### config.mk
export PLATFORM = ihp-sg13g2
export DESIGN_NAME = noc_ni_packetizer
export DESIGN_NICKNAME = d
export VERILOG_FILES = /design/src/rtl/noc_ni_packetizer.sv
export SDC_FILE = /design/constraint.sdc
export NUM_CORES = 1
export LEC_CHECK = 0
export CAP_MARGIN = 40
export CORE_MARGIN = 30
export CORE_UTILIZATION = 42
export CTS_BUF_LIST = sg13g2_buf_16
export DETAILED_ROUTE_END_ITERATION = 6
export DONT_BUFFER_PORTS = 1
export SLEW_MARGIN = 20
export SYNTH_ARGS = -nofsm -noshare
export SYNTH_HDL_FRONTEND = slang
export SYNTH_SLANG_ARGS = --single-unit
### constraint.sdc
create_clock -name i_noc_clk -period 1.35 [get_ports i_noc_clk]
set_input_delay 0.0675 -clock i_noc_clk [delete_from_list [all_inputs] [get_ports i_noc_clk]]
set_output_delay 0.0675 -clock i_noc_clk [all_outputs]
set_load 0.02 [all_outputs]
### src/rtl/noc_ni_packetizer.sv
// NoC network-interface injection stage: wraps a request plus payload stream into
// header / data / tail flits behind a single back-pressured output register.
module noc_ni_packetizer #(
   parameter logic [3:0]  X_ID   = 4'd0,
   parameter logic [3:0]  Y_ID   = 4'd0,
   parameter int unsigned FLIT_W = 64,
   parameter logic [3:0]  HEAD_H = 4'hA,
   parameter logic [3:0]  HEAD_E = 4'h5,
   parameter logic [3:0]  TAIL_H = 4'hC,
   parameter logic [3:0]  TAIL_E = 4'h3
) (
   input  logic              i_noc_clk,
   input  logic              i_noc_rst,
   input  logic              i_req_valid,
   output logic              o_req_ready,
   input  logic [3:0]        i_req_dst_x,
   input  logic [3:0]        i_req_dst_y,
   input  logic [1:0]        i_req_type,
   input  logic [7:0]        i_req_len,
   input  logic              i_pl_valid,
   output logic              o_pl_ready,
   input  logic [FLIT_W-1:0] i_pl_data,
   output logic              o_sender_valid,
   input  logic              i_sender_ready,
   output logic [FLIT_W-1:0] o_sender_flit,
   output logic              o_sender_is_header,
   output logic              o_sender_is_tail,
   output logic              o_busy,
   output logic [15:0]       o_pkt_sent
);

   typedef enum logic [1:0] {StIdle, StData, StTail} state_e;

   state_e              r_state;
   logic [3:0]          r_seq;
   logic [3:0]          r_pkt_seq;
   logic [3:0]          r_dst_x;
   logic [3:0]          r_dst_y;
   logic [1:0]          r_type;
   logic [7:0]          r_len;
   logic [7:0]          r_beat;
   logic                r_valid;
   logic [FLIT_W-1:0]   r_flit;
   logic                r_is_hdr;
   logic                r_is_tail;
   logic [15:0]         r_pkt_sent;
   logic                w_slot_free;

   function automatic logic [FLIT_W-1:0] make_ctl(
      input logic [3:0] mark_h, input logic [3:0] mark_e, input logic [3:0] dx,
      input logic [3:0] dy, input logic [1:0] ty, input logic [3:0] sq, input logic [7:0] ln);
      logic [FLIT_W-1:0] f;
      f        = '0;
      f[63:26] = {mark_h, X_ID, Y_ID, dx, dy, ty, sq, ln, mark_e};
      return f;
   endfunction

   assign w_slot_free        = !r_valid || i_sender_ready;
   assign o_req_ready        = !i_noc_rst && (r_state == StIdle) && w_slot_free;
   assign o_pl_ready         = !i_noc_rst && (r_state == StData) && w_slot_free;
   assign o_sender_valid     = r_valid;
   assign o_sender_flit      = r_flit;
   assign o_sender_is_header = r_is_hdr;
   assign o_sender_is_tail   = r_is_tail;
   assign o_busy             = (r_state != StIdle) || r_valid;
   assign o_pkt_sent         = r_pkt_sent;

   always_ff @(posedge i_noc_clk) begin
      if (i_noc_rst) begin
         r_state    <= StIdle;
         r_seq      <= 4'd0;
         r_pkt_seq  <= 4'd0;
         r_dst_x    <= 4'd0;
         r_dst_y    <= 4'd0;
         r_type     <= 2'd0;
         r_len      <= 8'd0;
         r_beat     <= 8'd0;
         r_valid    <= 1'b0;
         r_flit     <= '0;
         r_is_hdr   <= 1'b0;
         r_is_tail  <= 1'b0;
         r_pkt_sent <= 16'd0;
      end else begin
         if (r_valid && i_sender_ready && r_is_tail && (r_pkt_sent != 16'hFFFF)) begin
            r_pkt_sent <= r_pkt_sent + 16'd1;
         end
         // Output register only advances when the router has taken (or never had) a flit.
         if (w_slot_free) begin
            r_valid <= 1'b0;
            unique case (r_state)
               StIdle: begin
                  if (i_req_valid) begin
                     r_valid   <= 1'b1;
                     r_flit    <= make_ctl(HEAD_H, HEAD_E, i_req_dst_x, i_req_dst_y,
                                           i_req_type, r_seq, i_req_len);
                     r_is_hdr  <= 1'b1;
                     r_is_tail <= 1'b0;
                     r_dst_x   <= i_req_dst_x;
                     r_dst_y   <= i_req_dst_y;
                     r_type    <= i_req_type;
                     r_len     <= i_req_len;
                     r_pkt_seq <= r_seq;
                     r_seq     <= r_seq + 4'd1;
                     r_beat    <= 8'd0;
                     r_state   <= (i_req_len != 8'd0) ? StData : StTail;
                  end
               end
               StData: begin
                  if (i_pl_valid) begin
                     r_valid   <= 1'b1;
                     r_flit    <= i_pl_data;
                     r_is_hdr  <= 1'b0;
                     r_is_tail <= 1'b0;
                     r_beat    <= r_beat + 8'd1;
                     if ((r_beat + 8'd1) == r_len) begin
                        r_state <= StTail;
                     end
                  end
               end
               StTail: begin
                  r_valid   <= 1'b1;
                  r_flit    <= make_ctl(TAIL_H, TAIL_E, r_dst_x, r_dst_y, r_type, r_pkt_seq,
                                        r_len);
                  r_is_hdr  <= 1'b0;
                  r_is_tail <= 1'b1;
                  r_state   <= StIdle;
               end
               default: r_state <= StIdle;
            endcase
         end
      end
   end

endmodule

==> impl_metrics.yaml, run 1 <==
sta:
  max_slew.worst_pin.slew_ns: 0.442
  slew_headroom_pct: 82.4
  fmax_mhz: 779
  fin_tns_setup_ns: 0
  period_minus_slack_ns: 1.28
  max_fanout_violation_count: 3
  final-max-slew-violation-count: 0
  report.final.hold_viol_count: 0
  layout_worst_path_cycle_share_pct: 95.0
  timing.clock.skew_ns: 0.00613
  whs_ns: 0.0210
  grt_setup_unrepaired: "no"
  setup_viol: 0
power:
  power.clock.fraction_pct: 53.3
  internal_power_mw: 10.7
  power.share.switching_pct: 18.0
  power.ir.vdd_worst_mv: 8.27
  p_switching_mw: 2.35
  powerDensity_nw_per_um2: 834
  share_comb_of_total_power_pct: 6.7
  static-leakage-power_nw: 766
  share_of_total_power_in_sequential_cells_pct: 40.0
worst_hold_path:
  min_from: "i_noc_rst"
  whs_endpoint: "o_sender_flit[10]$_SDFFE_PP0P_"
  min_path_cells: 3
  worstHoldPathType: "in -> reg"
yosys:
  post_synth_and_or_nand_nor_area_fraction_pct: 20.5
  post_synth_mux_area_share_pct: 3.92
  synth-compound-area-share_pct: 14.5
  largest_family_of_logic_cells_by_synthesized_area: "simple AND/OR/NAND/NOR gates"
  postSynthCellCount: 697
  synth_cell_type_count: 32
  postSynthRegisterBits: 119
  synthesis.area_per_instance_um2: 16.0
  synth_warnings: 1
  post_synth_xor_area_fraction_pct: 2.48
  yosysSeqAreaShare_pct: 52.4
  netlist_area_um2: 11100
finish:
  post_route_cells_drive_above_1_share_pct: 8.69
  area_growth_pct: 40.6
  final_core_util_pct: 60.7
  stdcell_count: 967
  num_antenna_cells: 0
  num-nets-final: 1047
routing:
  drtPass1Iterations: 4
  drt_first_iter_violations: 314
  drc: 0
  route.detailed.vias_per_inst: 5.81
  route.final.wire_length_um: 28700
  wire_per_inst_um: 29.7
  vias: 5616
  route.antenna.remaining_nets: 0
clock_network:
  cts_root_buffer: "sg13g2_buf_16"
  clock_latency_ns: 0.28
  clock_buffer_count_from_cts: 49
  ctsLongestPathBuffers: 3
  ctsHtreeMaxLevel: 5
  clock_tree_from_tritoncts: "done"
  clk_sinks: 119
  clkTransAtPathRegs_ns: 0.02
setup_path:
  critPathMaxStageDelay_ns: 0.22
  worst_ep_required_time_ns: 1.49
  r2r_cells: 8
  critPathCaptureType: "register"
  cp_data_arrival_time_ns: 1.43
  kind_of_critical_path: "reg -> reg"
  regToRegEndpoint: "o_sender_flit[26]$_SDFFE_PP0P_"
  cp_common_cell: "sg13g2_buf_2"
  reg2reg_setup_slack_ns: 0.07
  critical_path.reg2reg.startpoint: "r_state[0]$_SDFFE_PP0P_"
  timing.critical_path.fanout_max: 8
  crit_path_start: "r_state[0]$_SDFFE_PP0P_"
  slowest_cell_on_the_critical_path: "sg13g2_dfrbpq_1"
  setup.worst_path.start_class: "register"
  timing.critical_path.cells: "buf_2, mux2_1, nand3b_1, buf_2, buf_1, nand2b_1, o21ai_1, a21oi_1"
status:
  violations_in_the_final_reports: "fanout limit"
  outcome: "complete, but fails checks"
grt:
  grt_pass1_vias: 5523
  gr-usage-all-layers_pct: 7.64
  grt_pass1_wl_um: 41700
  number_of_antenna_violations_at_the_first_check_in_global_routing: 0
  grt_max_degree: 91
  overflow_left_after_global_routing: 0
placement:
  dpl.hpwl_um: 20900
  dp.cells: 842
  port-buffer-count: 0
  place.gp.congestion: 0.567
job:
  cap_violations: 0
floorplanning:
  fp.dieH_um: 223
  rows: 42
  ioPinCount: 173
  die-width_um: 223
  floorplan.tapcells: 0
  core-area_um2: 25800
  initial_utilization_pct: 43.2
  die_area_um2: 49600
logic make-up (layout without fill, tap and decap cells):
group | after synthesis | after routing
simple gates | 271 | 271
xor+xnor | 19 | 19
compound gates | 165 | 165
other cells | 1 | 119
buf+inv | 98 | 250
mux | 24 | 24
flops | 119 | 119
layout by cell type (no fill, tap or decap), drive strengths merged:
cell type	instances
mux2	24
dlygate4sd3	64
and4	3
nand3b	2
a221oi	2
a21oi	80
nand4	6
or2	1
a22oi	38
or4	1
nand2	94
and3	5
nor4	10
dfrbpq	119
and2	8
xor2	4
a21o	4
xnor2	15
nand3	26
inv	48
nand2b	32
buf	138
nor2	61
o21ai	41
tiehi	119
nor2b	6
nor3	14
or3	2
power by group through the flow:
stage / sequential, mW / clock, mW / combinational (mW)
floorplan: 5.19 / 0 / 0.541
global placement: 5.25 / 0 / 0.667
detailed placement: 5.25 / 0 / 0.686
CTS: 5.22 / 7.01 / 0.801
global route: 5.24 / 7.20 / 0.963
finish: 5.22 / 6.95 / 0.877
per-layer routing:
metal   global-route usage (%)  up-vias  wire length, µm
Metal1                       -     2869                -
Metal3                    11.1      179            11600
Metal2                    20.2     2568            15700
Metal4                   0.339        0             1400
Metal5                       0        -                0
sequential cells by signal, summed over array words and instances (netlist names):
register	count
o_sender_flit	64
o_pkt_sent	16
r_beat	8
r_len	8
r_dst_x	4
r_dst_y	4
r_pkt_seq	4
r_seq	4
r_state	2
r_type	2
o_sender_is_header	1
o_sender_is_tail	1
o_sender_valid	1
area by class of cell:
type,count,area [µm²]
fillers,1271,10100
flip-flops and latches,119,5830
multi-input cells,479,4610
clock buffers,49,2220
repair buffers,153,1850
tie cells,119,864
inverters,39,212
clock inverters,9,49.0
what timing repair did:
action | 4_1_cts | 5_1_grt
gates resized for setup | 0 | 15
hold endpoints to repair | 107 | 20
setup buffers | 0 | 2
setup endpoints to repair | 0 | 52
hold buffers | 58 | 7
synth_stat cells:
| cell type | n | area [µm²] |
|---|---|---|
| sg13g2_o21ai_1 | 41 | 372 |
| sg13g2_or3_1 | 2 | 25.4 |
| sg13g2_nand3_1 | 26 | 236 |
| sg13g2_xor2_1 | 4 | 58.1 |
| sg13g2_tiehi | 1 | 7.26 |
| sg13g2_nor3_1 | 14 | 127 |
| sg13g2_nor4_1 | 9 | 98.0 |
| sg13g2_nand2_1 | 94 | 682 |
| sg13g2_a21oi_2 | 4 | 58.1 |
| sg13g2_a21o_1 | 4 | 50.8 |
| sg13g2_nor2_2 | 1 | 10.9 |
| sg13g2_mux2_1 | 24 | 435 |
| sg13g2_buf_2 | 20 | 181 |
| sg13g2_nand2b_1 | 32 | 290 |
| sg13g2_nand3b_1 | 2 | 25.4 |
| sg13g2_buf_1 | 38 | 276 |
| sg13g2_a22oi_1 | 38 | 412 |
| sg13g2_and4_1 | 3 | 43.5 |
| sg13g2_dfrbpq_1 | 119 | 5830 |
| sg13g2_nand4_1 | 6 | 65.3 |
| sg13g2_inv_1 | 39 | 212 |
| sg13g2_nor4_2 | 1 | 21.8 |
| sg13g2_buf_4 | 1 | 14.5 |
| sg13g2_a221oi_1 | 2 | 29.0 |
| sg13g2_nor2b_1 | 6 | 54.4 |
| sg13g2_or2_1 | 1 | 9.07 |
| sg13g2_xnor2_1 | 15 | 218 |
| sg13g2_and2_1 | 8 | 72.6 |
| sg13g2_a21oi_1 | 76 | 689 |
| sg13g2_or4_2 | 1 | 16.3 |
| sg13g2_and3_1 | 5 | 63.5 |
| sg13g2_nor2_1 | 60 | 435 |
through the flow:
stage	area (µm²)	worst slack, ns	power [mW]
after floorplan	12000	0.0933	5.73
after global placement	12200	0.0878	5.92
after detailed placement	12200	0.0423	5.94
after CTS	15400	0.0197	13.0
after global routing	15600	0.00650	13.4
final	15600	0.0670	13.0
how the worst max path moves through the flow:
stage / to / depth (start not counted)
2_1_floorplan: o_sender_flit[16]$_SDFFE_PP0P_ / 7
3_3_place_gp: o_sender_flit[49]$_SDFFE_PP0P_ / 8
3_5_place_dp: o_sender_flit[48]$_SDFFE_PP0P_ / 8
4_1_cts: o_sender_flit[50]$_SDFFE_PP0P_ / 8
5_1_grt: o_sender_flit[6]$_SDFFE_PP0P_ / 7
6_report: o_sender_flit[26]$_SDFFE_PP0P_ / 8
worst max-delay path: cells and delay by family, from the launching register on:
family / cells / cell delay (ns)
simple gates: 2 / 0.13
mux: 1 / 0.20
compound gates: 2 / 0.12
flops: 1 / 0.22
buf+inv: 3 / 0.46
(Power assumes the default switching activity.)
==> inputs of run 2 (changes only) <==
--- a/config.mk
+++ b/config.mk
@@ -7,10 +7,11 @@
 export LEC_CHECK = 0
 export CAP_MARGIN = 40
 export CORE_MARGIN = 30
-export CORE_UTILIZATION = 42
+export CORE_UTILIZATION = 62
 export CTS_BUF_LIST = sg13g2_buf_16
 export DETAILED_ROUTE_END_ITERATION = 6
 export DONT_BUFFER_PORTS = 1
+export PLACE_DENSITY = 0.82
 export SLEW_MARGIN = 20
 export SYNTH_ARGS = -nofsm -noshare
 export SYNTH_HDL_FRONTEND = slang
==> run 2 against run 1 <==
  * The flow finishes with violations (hold timing, fanout limit, setup timing)
  * Worst hold slack got worse by 0.17 ns
  * Die area shrank 24%
  * Final cell count decreased by 1.1%
  * Register-to-register slack got worse by 0.09 ns
  * Total power increased by 0.90%
  * Wire length up 14%
  * Maximum frequency down 6.8%
  * Final area fell by 0.61%
  * Flip-flop and latch count unchanged
  * Largest power group unchanged
==> impl_metrics.yaml, run 2 (synthesis results as in run 1) <==
clock_network:
  ctsLongestPathBuffers: 3
  clk_sinks: 119
  clkTransAtPathRegs_ns: 0.02
  clock_tree_from_tritoncts: "done"
  cts.repair_timing.setup_buffer_count: 0
  cts_root_buffer: "sg13g2_buf_16"
  ctsHtreeMaxLevel: 5
  clock_latency_ns: 0.28
  clock_buffer_count_from_cts: 49
setup_path:
  critical_path.top_delay_family: "simple AND/OR/NAND/NOR gates"
  worst_ep_required_time_ns: 1.51
  setup.worst_path.start_class: "register"
  reg2reg_setup_slack_ns: -0.03
  critPathMaxStageDelay_ns: 0.22
  cp_data_arrival_time_ns: 1.53
  kind_of_critical_path: "reg -> reg"
  timing.critical_path.cells: "nand2b_1, nor3_1, and2_1, buf_4, buf_1, a22oi_1, inv_1"
  timing.critical_path.fanout_max: 8
  timing.critical_path.buf_inv: 3
  slowest_cell_on_the_critical_path: "sg13g2_dfrbpq_2"
  critPathCaptureType: "register"
routing:
  drc: 0
  drtPass1Iterations: 5
  route.antenna.remaining_nets: 0
  wire_per_inst_um: 34.2
  wl_metal2_um: 17100
  route.final.wire_length_um: 32700
  route.detailed.vias_per_inst: 6.57
  vias: 6277
  routed_length_on_metal4_um: 2760
  drt_first_iter_violations: 625
  detailroute.wirelength.metal3_um: 12800
sta:
  final.setup.worst_slack_ns: -0.0266
  max_slew.worst_pin.slew_ns: 0.337
  setup_viol: 1
  layout_worst_path_cycle_share_pct: 102
  report.final.hold_viol_count: 14
  slew_headroom_pct: 86.6
  max_fanout_violation_count: 2
  fmax_mhz: 726
  period_minus_slack_ns: 1.38
  final-max-slew-violation-count: 0
  whs_ns: -0.149
  timing.clock.skew_ns: 0.00746
placement:
  dpl.hpwl_um: 20300
  place.gp.congestion: 0.590
  port-buffer-count: 0
floorplanning:
  fp.dieH_um: 194
  floorplan.tapcells: 0
  ioPinCount: 173
  die-width_um: 194
  rows: 35
  initial_utilization_pct: 63.0
  core-area_um2: 17700
  die_area_um2: 37600
worst_hold_path:
  worstHoldPathType: "in -> reg"
power:
  post-layout-total-power_mw: 13.2
  powerDensity_nw_per_um2: 847
  power.ir.vdd_worst_mv: 15.8
  static-leakage-power_nw: 301
finish:
  post_route_cells_drive_above_1_share_pct: 9.31
  mostFrequentLayoutCell: "sg13g2_tiehi"
  num_antenna_cells: 0
  area_growth_pct: 39.7
  num-nets-final: 1036
  final_core_util_pct: 88.0
  commonest_cells_after_routing_fill_and_taps_aside: "119 x sg13g2_tiehi, 117 x sg13g2_dfrbpq_1, 93 x sg13g2_nand2_1"
  fill_cells: 467
  multi_input_area_um2: 4620
  layout.area.seq_um2: 5830
  largest_register_ff_count: 64
grt:
  grt_pass1_wl_um: 46300
  gr-usage-all-layers_pct: 11.2
  number_of_antenna_violations_at_the_first_check_in_global_routing: 0
  overflow_left_after_global_routing: 0
  grt_max_degree: 91
  grt_pass1_vias: 5965
status:
  violations_in_the_final_reports: "hold timing, fanout limit, setup timing"
  outcome: "complete, but fails checks"
job:
  cap_violations: 0
-- run 2: changes by cell type in the layout (fill, tap and decap cells not counted), sizes merged --
cell	change
dlygate4sd3	-4
buf	-7
-- run 2: worst paths after layout --
kind,start,endpoint,cells after the start
max reg2reg,r_state[1]$_SDFFE_PP0P_,o_sender_flit[25]$_SDFFE_PP0P_,7
min,i_noc_rst,o_sender_flit[30]$_SDFFE_PP0P_,1
min reg2reg,r_dst_x[2]$_SDFFE_PP0P_,r_dst_x[2]$_SDFFE_PP0P_,2
max,r_state[1]$_SDFFE_PP0P_,o_sender_flit[25]$_SDFFE_PP0P_,7
-- run 2: cell type report --
type                       instances  share of cell area [%]
sequential                       119                    37.5
multi-input combinational        479                    29.7
clock buffer                      49                    14.3
timing repair buffer             142                    11.2
tie                              119                    5.56
inverter                          39                    1.37
clock inverter                     9                   0.315
-- run 2: layer usage --
| layer | vias to the layer above | part of all wire [%] | GRT usage [%] |
|---|---|---|---|
| Metal5 | - | 0.20 | 0 |
| Metal4 | 8 | 8.4 | 0.590 |
| Metal1 | 2853 | - | - |
| Metal2 | 2971 | 52 | 30.3 |
| Metal3 | 445 | 39 | 15.7 |
-- run 2: repair_timing --
item / 4_1_cts / 5_1_grt
pin swaps: 1 / 2
hold buffers: 51 / 10
endpoints found under the hold margin: 106 / 75
gates resized for setup: 1 / 17
setup endpoints to repair: 4 / 58
-- run 2: power breakdown --
group	switching (mW)	total, mW	internal [mW]
registers	0.194	5.23	5.03
clock network	1.75	7.01	5.27
logic	0.521	0.923	0.402
total	2.46	13.2	10.7
-- run 2: through the flow --
step	setup slack [ns]	hold WS (ns)	setup TNS, ns	area (µm²)	instances
after CTS	0.00465	-0.135	0	15300	946
after detailed placement	-0.00131	0.172	-0.00131	12200	837
after global routing	-0.0936	-0.131	-0.312	15500	956
final	-0.0266	-0.149	-0.0266	15500	956
after floorplan	0.0933	0.173	0	12000	815
after global placement	0.0963	0.156	0	12200	837
==> inputs of run 3 (changes only) <==
--- a/config.mk
+++ b/config.mk
@@ -11,7 +11,7 @@
 export CTS_BUF_LIST = sg13g2_buf_16
 export DETAILED_ROUTE_END_ITERATION = 6
 export DONT_BUFFER_PORTS = 1
-export PLACE_DENSITY = 0.82
+export PLACE_DENSITY = 0.89
 export SLEW_MARGIN = 20
 export SYNTH_ARGS = -nofsm -noshare
 export SYNTH_HDL_FRONTEND = slang
==> run 3 against run 2 <==
  * The flow finishes with violations (fanout limit, setup timing)
  * Largest cell class unchanged
  * Critical endpoint is now o_req_ready
  * Global-route usage is 1.4 points higher
  * Die area stayed put
  * Via count rose by 20%
  * Largest power group unchanged
  * Sequential power hardly changed
==> impl_metrics.yaml, run 3 (synthesis results as in run 1) <==
sta:
  setup_viol: 23
  slew_headroom_pct: 83.4
  max_slew.worst_pin.slew_ns: 0.416
  max_fanout_violation_count: 2
  final-max-slew-violation-count: 0
  report.final.hold_viol_count: 0
  layout_worst_path_cycle_share_pct: 108
  grt_setup_unrepaired: "yes"
  timing.clock.skew_ns: 0.00828
  period_minus_slack_ns: 1.46
  fin_tns_setup_ns: -0.951
  fmax_mhz: 685
  final.setup.worst_slack_ns: -0.110
setup_path:
  timing.critical_path.cells: "buf_2, buf_1, nor4_1, buf_1"
  kind_of_critical_path: "reg -> out"
  setup.worst_path.start_class: "register"
  timing.critical_path.fanout_max: 7
  cp_common_cell: "sg13g2_buf_1"
  critPathCaptureType: "output pin"
  worst_ep_required_time_ns: 1.28
  slowest_cell_on_the_critical_path: "sg13g2_nor4_1"
  cp_data_arrival_time_ns: 1.39
  critPathMaxStageDelay_ns: 0.34
finish:
  num-nets-final: 1061
  num_antenna_cells: 0
  post_route_cells_drive_above_1_share_pct: 10.6
  area_growth_pct: 42.3
  commonest_cells_after_routing_fill_and_taps_aside: "119 x sg13g2_tiehi, 117 x sg13g2_dfrbpq_1, 94 x sg13g2_nand2_1"
  largest_register_ff_count: 64
  mostFrequentLayoutCell: "sg13g2_tiehi"
  stdcell_count: 981
  fill_cells: 344
floorplanning:
  ioPinCount: 173
  initial_utilization_pct: 63.0
  floorplan.tapcells: 0
  die_area_um2: 37600
  core-area_um2: 17700
  fp.dieH_um: 194
  die-width_um: 194
  rows: 35
clock_network:
  ctsHtreeMaxLevel: 5
  clock_buffer_count_from_cts: 49
  clock_tree_from_tritoncts: "done"
  clock_latency_ns: 0.28
  clkTransAtPathRegs_ns: 0.02
  cts_root_buffer: "sg13g2_buf_16"
  clk_sinks: 119
  ctsLongestPathBuffers: 3
routing:
  route.final.wire_length_um: 43500
  drtPass1Iterations: 5
  route.detailed.vias_per_inst: 7.70
  vias: 7551
  drt_first_iter_violations: 1260
  drc: 0
  route.antenna.remaining_nets: 0
  wire_per_inst_um: 44.3
power:
  static-leakage-power_nw: 308
  power.ir.vdd_worst_mv: 15.5
  post-layout-total-power_mw: 13.5
  powerDensity_nw_per_um2: 851
grt:
  grt_max_degree: 91
  grt_pass1_wl_um: 51500
  overflow_left_after_global_routing: 0
  number_of_antenna_violations_at_the_first_check_in_global_routing: 0
  grt_pass1_vias: 6297
  gr-usage-all-layers_pct: 12.6
job:
  cap_violations: 0
placement:
  place.gp.congestion: 0.606
  dpl.hpwl_um: 20500
  dp.cells: 834
  port-buffer-count: 0
worst_hold_path:
  worstHoldPathType: "in -> reg"
status:
  outcome: "complete, but fails checks"
  violations_in_the_final_reports: "fanout limit, setup timing"
run 3: cell count changes in the layout (fill, tap and decap cells not counted), sizes merged:
cell	change
dlygate4sd3	+3
buf	+22
run 3: worst paths after layout:
kind	slack, ns	cells after the start	endpoint	from
worst max-delay path	-0.11	4	o_req_ready	r_state[0]$_SDFFE_PP0P_
worst min register to register	0.31	2	r_dst_y[0]$_SDFFE_PP0P_	r_dst_y[0]$_SDFFE_PP0P_
worst max register to register	-0.10	8	o_sender_flit[26]$_SDFFE_PP0P_	r_state[0]$_SDFFE_PP0P_
worst min-delay path	0.03	4	o_sender_flit[47]$_SDFFE_PP0P_	i_req_dst_y[3]
run 3: what timing repair did:
action	CTS	global route
setup buffers	3	22
hold buffers	46	18
resized for setup	4	38
hold endpoints to repair	107	84
setup endpoints to repair	26	90
pin swaps	1	9
run 3: stage by stage:
stage	utilization, %	instance area (µm²)	hold WS (ns)	worst slack, ns
after floorplan	-	12000	0.173	0.0933
after global placement	68.7	12100	0.177	0.0716
after detailed placement	68.7	12100	0.177	0.00987
after CTS	86.0	15200	-0.127	0.00371
after global routing	89.6	15800	0.0165	-0.181
final	89.6	15800	0.0286	-0.110
run 3: worst max-delay path: cells and delay by family (launching register included):
kind / cells / cell delay [ns]
buffers and inverters: 3 / 0.56
DFF: 1 / 0.22
and+or+nand+nor: 1 / 0.34
run 3: where the power goes:
group,internal [mW],switching (mW)
sequential,5.03,0.212
clock,5.27,1.89
combinational,0.425,0.641
run 3: cell type report:
| class | instances | area, µm² | share of cell area (%) |
|---|---|---|---|
| Inverter | 39 | 212 | 1.34 |
| Sequential cell | 119 | 5830 | 36.9 |
| Tie cell | 119 | 864 | 5.46 |
| Timing Repair Buffer | 167 | 1980 | 12.5 |
| Clock buffer | 49 | 2220 | 14.0 |
| Multi-Input combinational cell | 479 | 4660 | 29.5 |
| Clock inverter | 9 | 49.0 | 0.310 |
run 3: metal layers:
layer | share of wire, % | track usage [%] | routed length, µm | vias up
Metal1 | - | - | - | 2896
Metal2 | 44 | 32.8 | 19100 | 3636
Metal3 | 38 | 17.6 | 16700 | 976
Metal4 | 17 | 1.88 | 7420 | 43
Metal5 | 0.50 | 0 | 219 | -
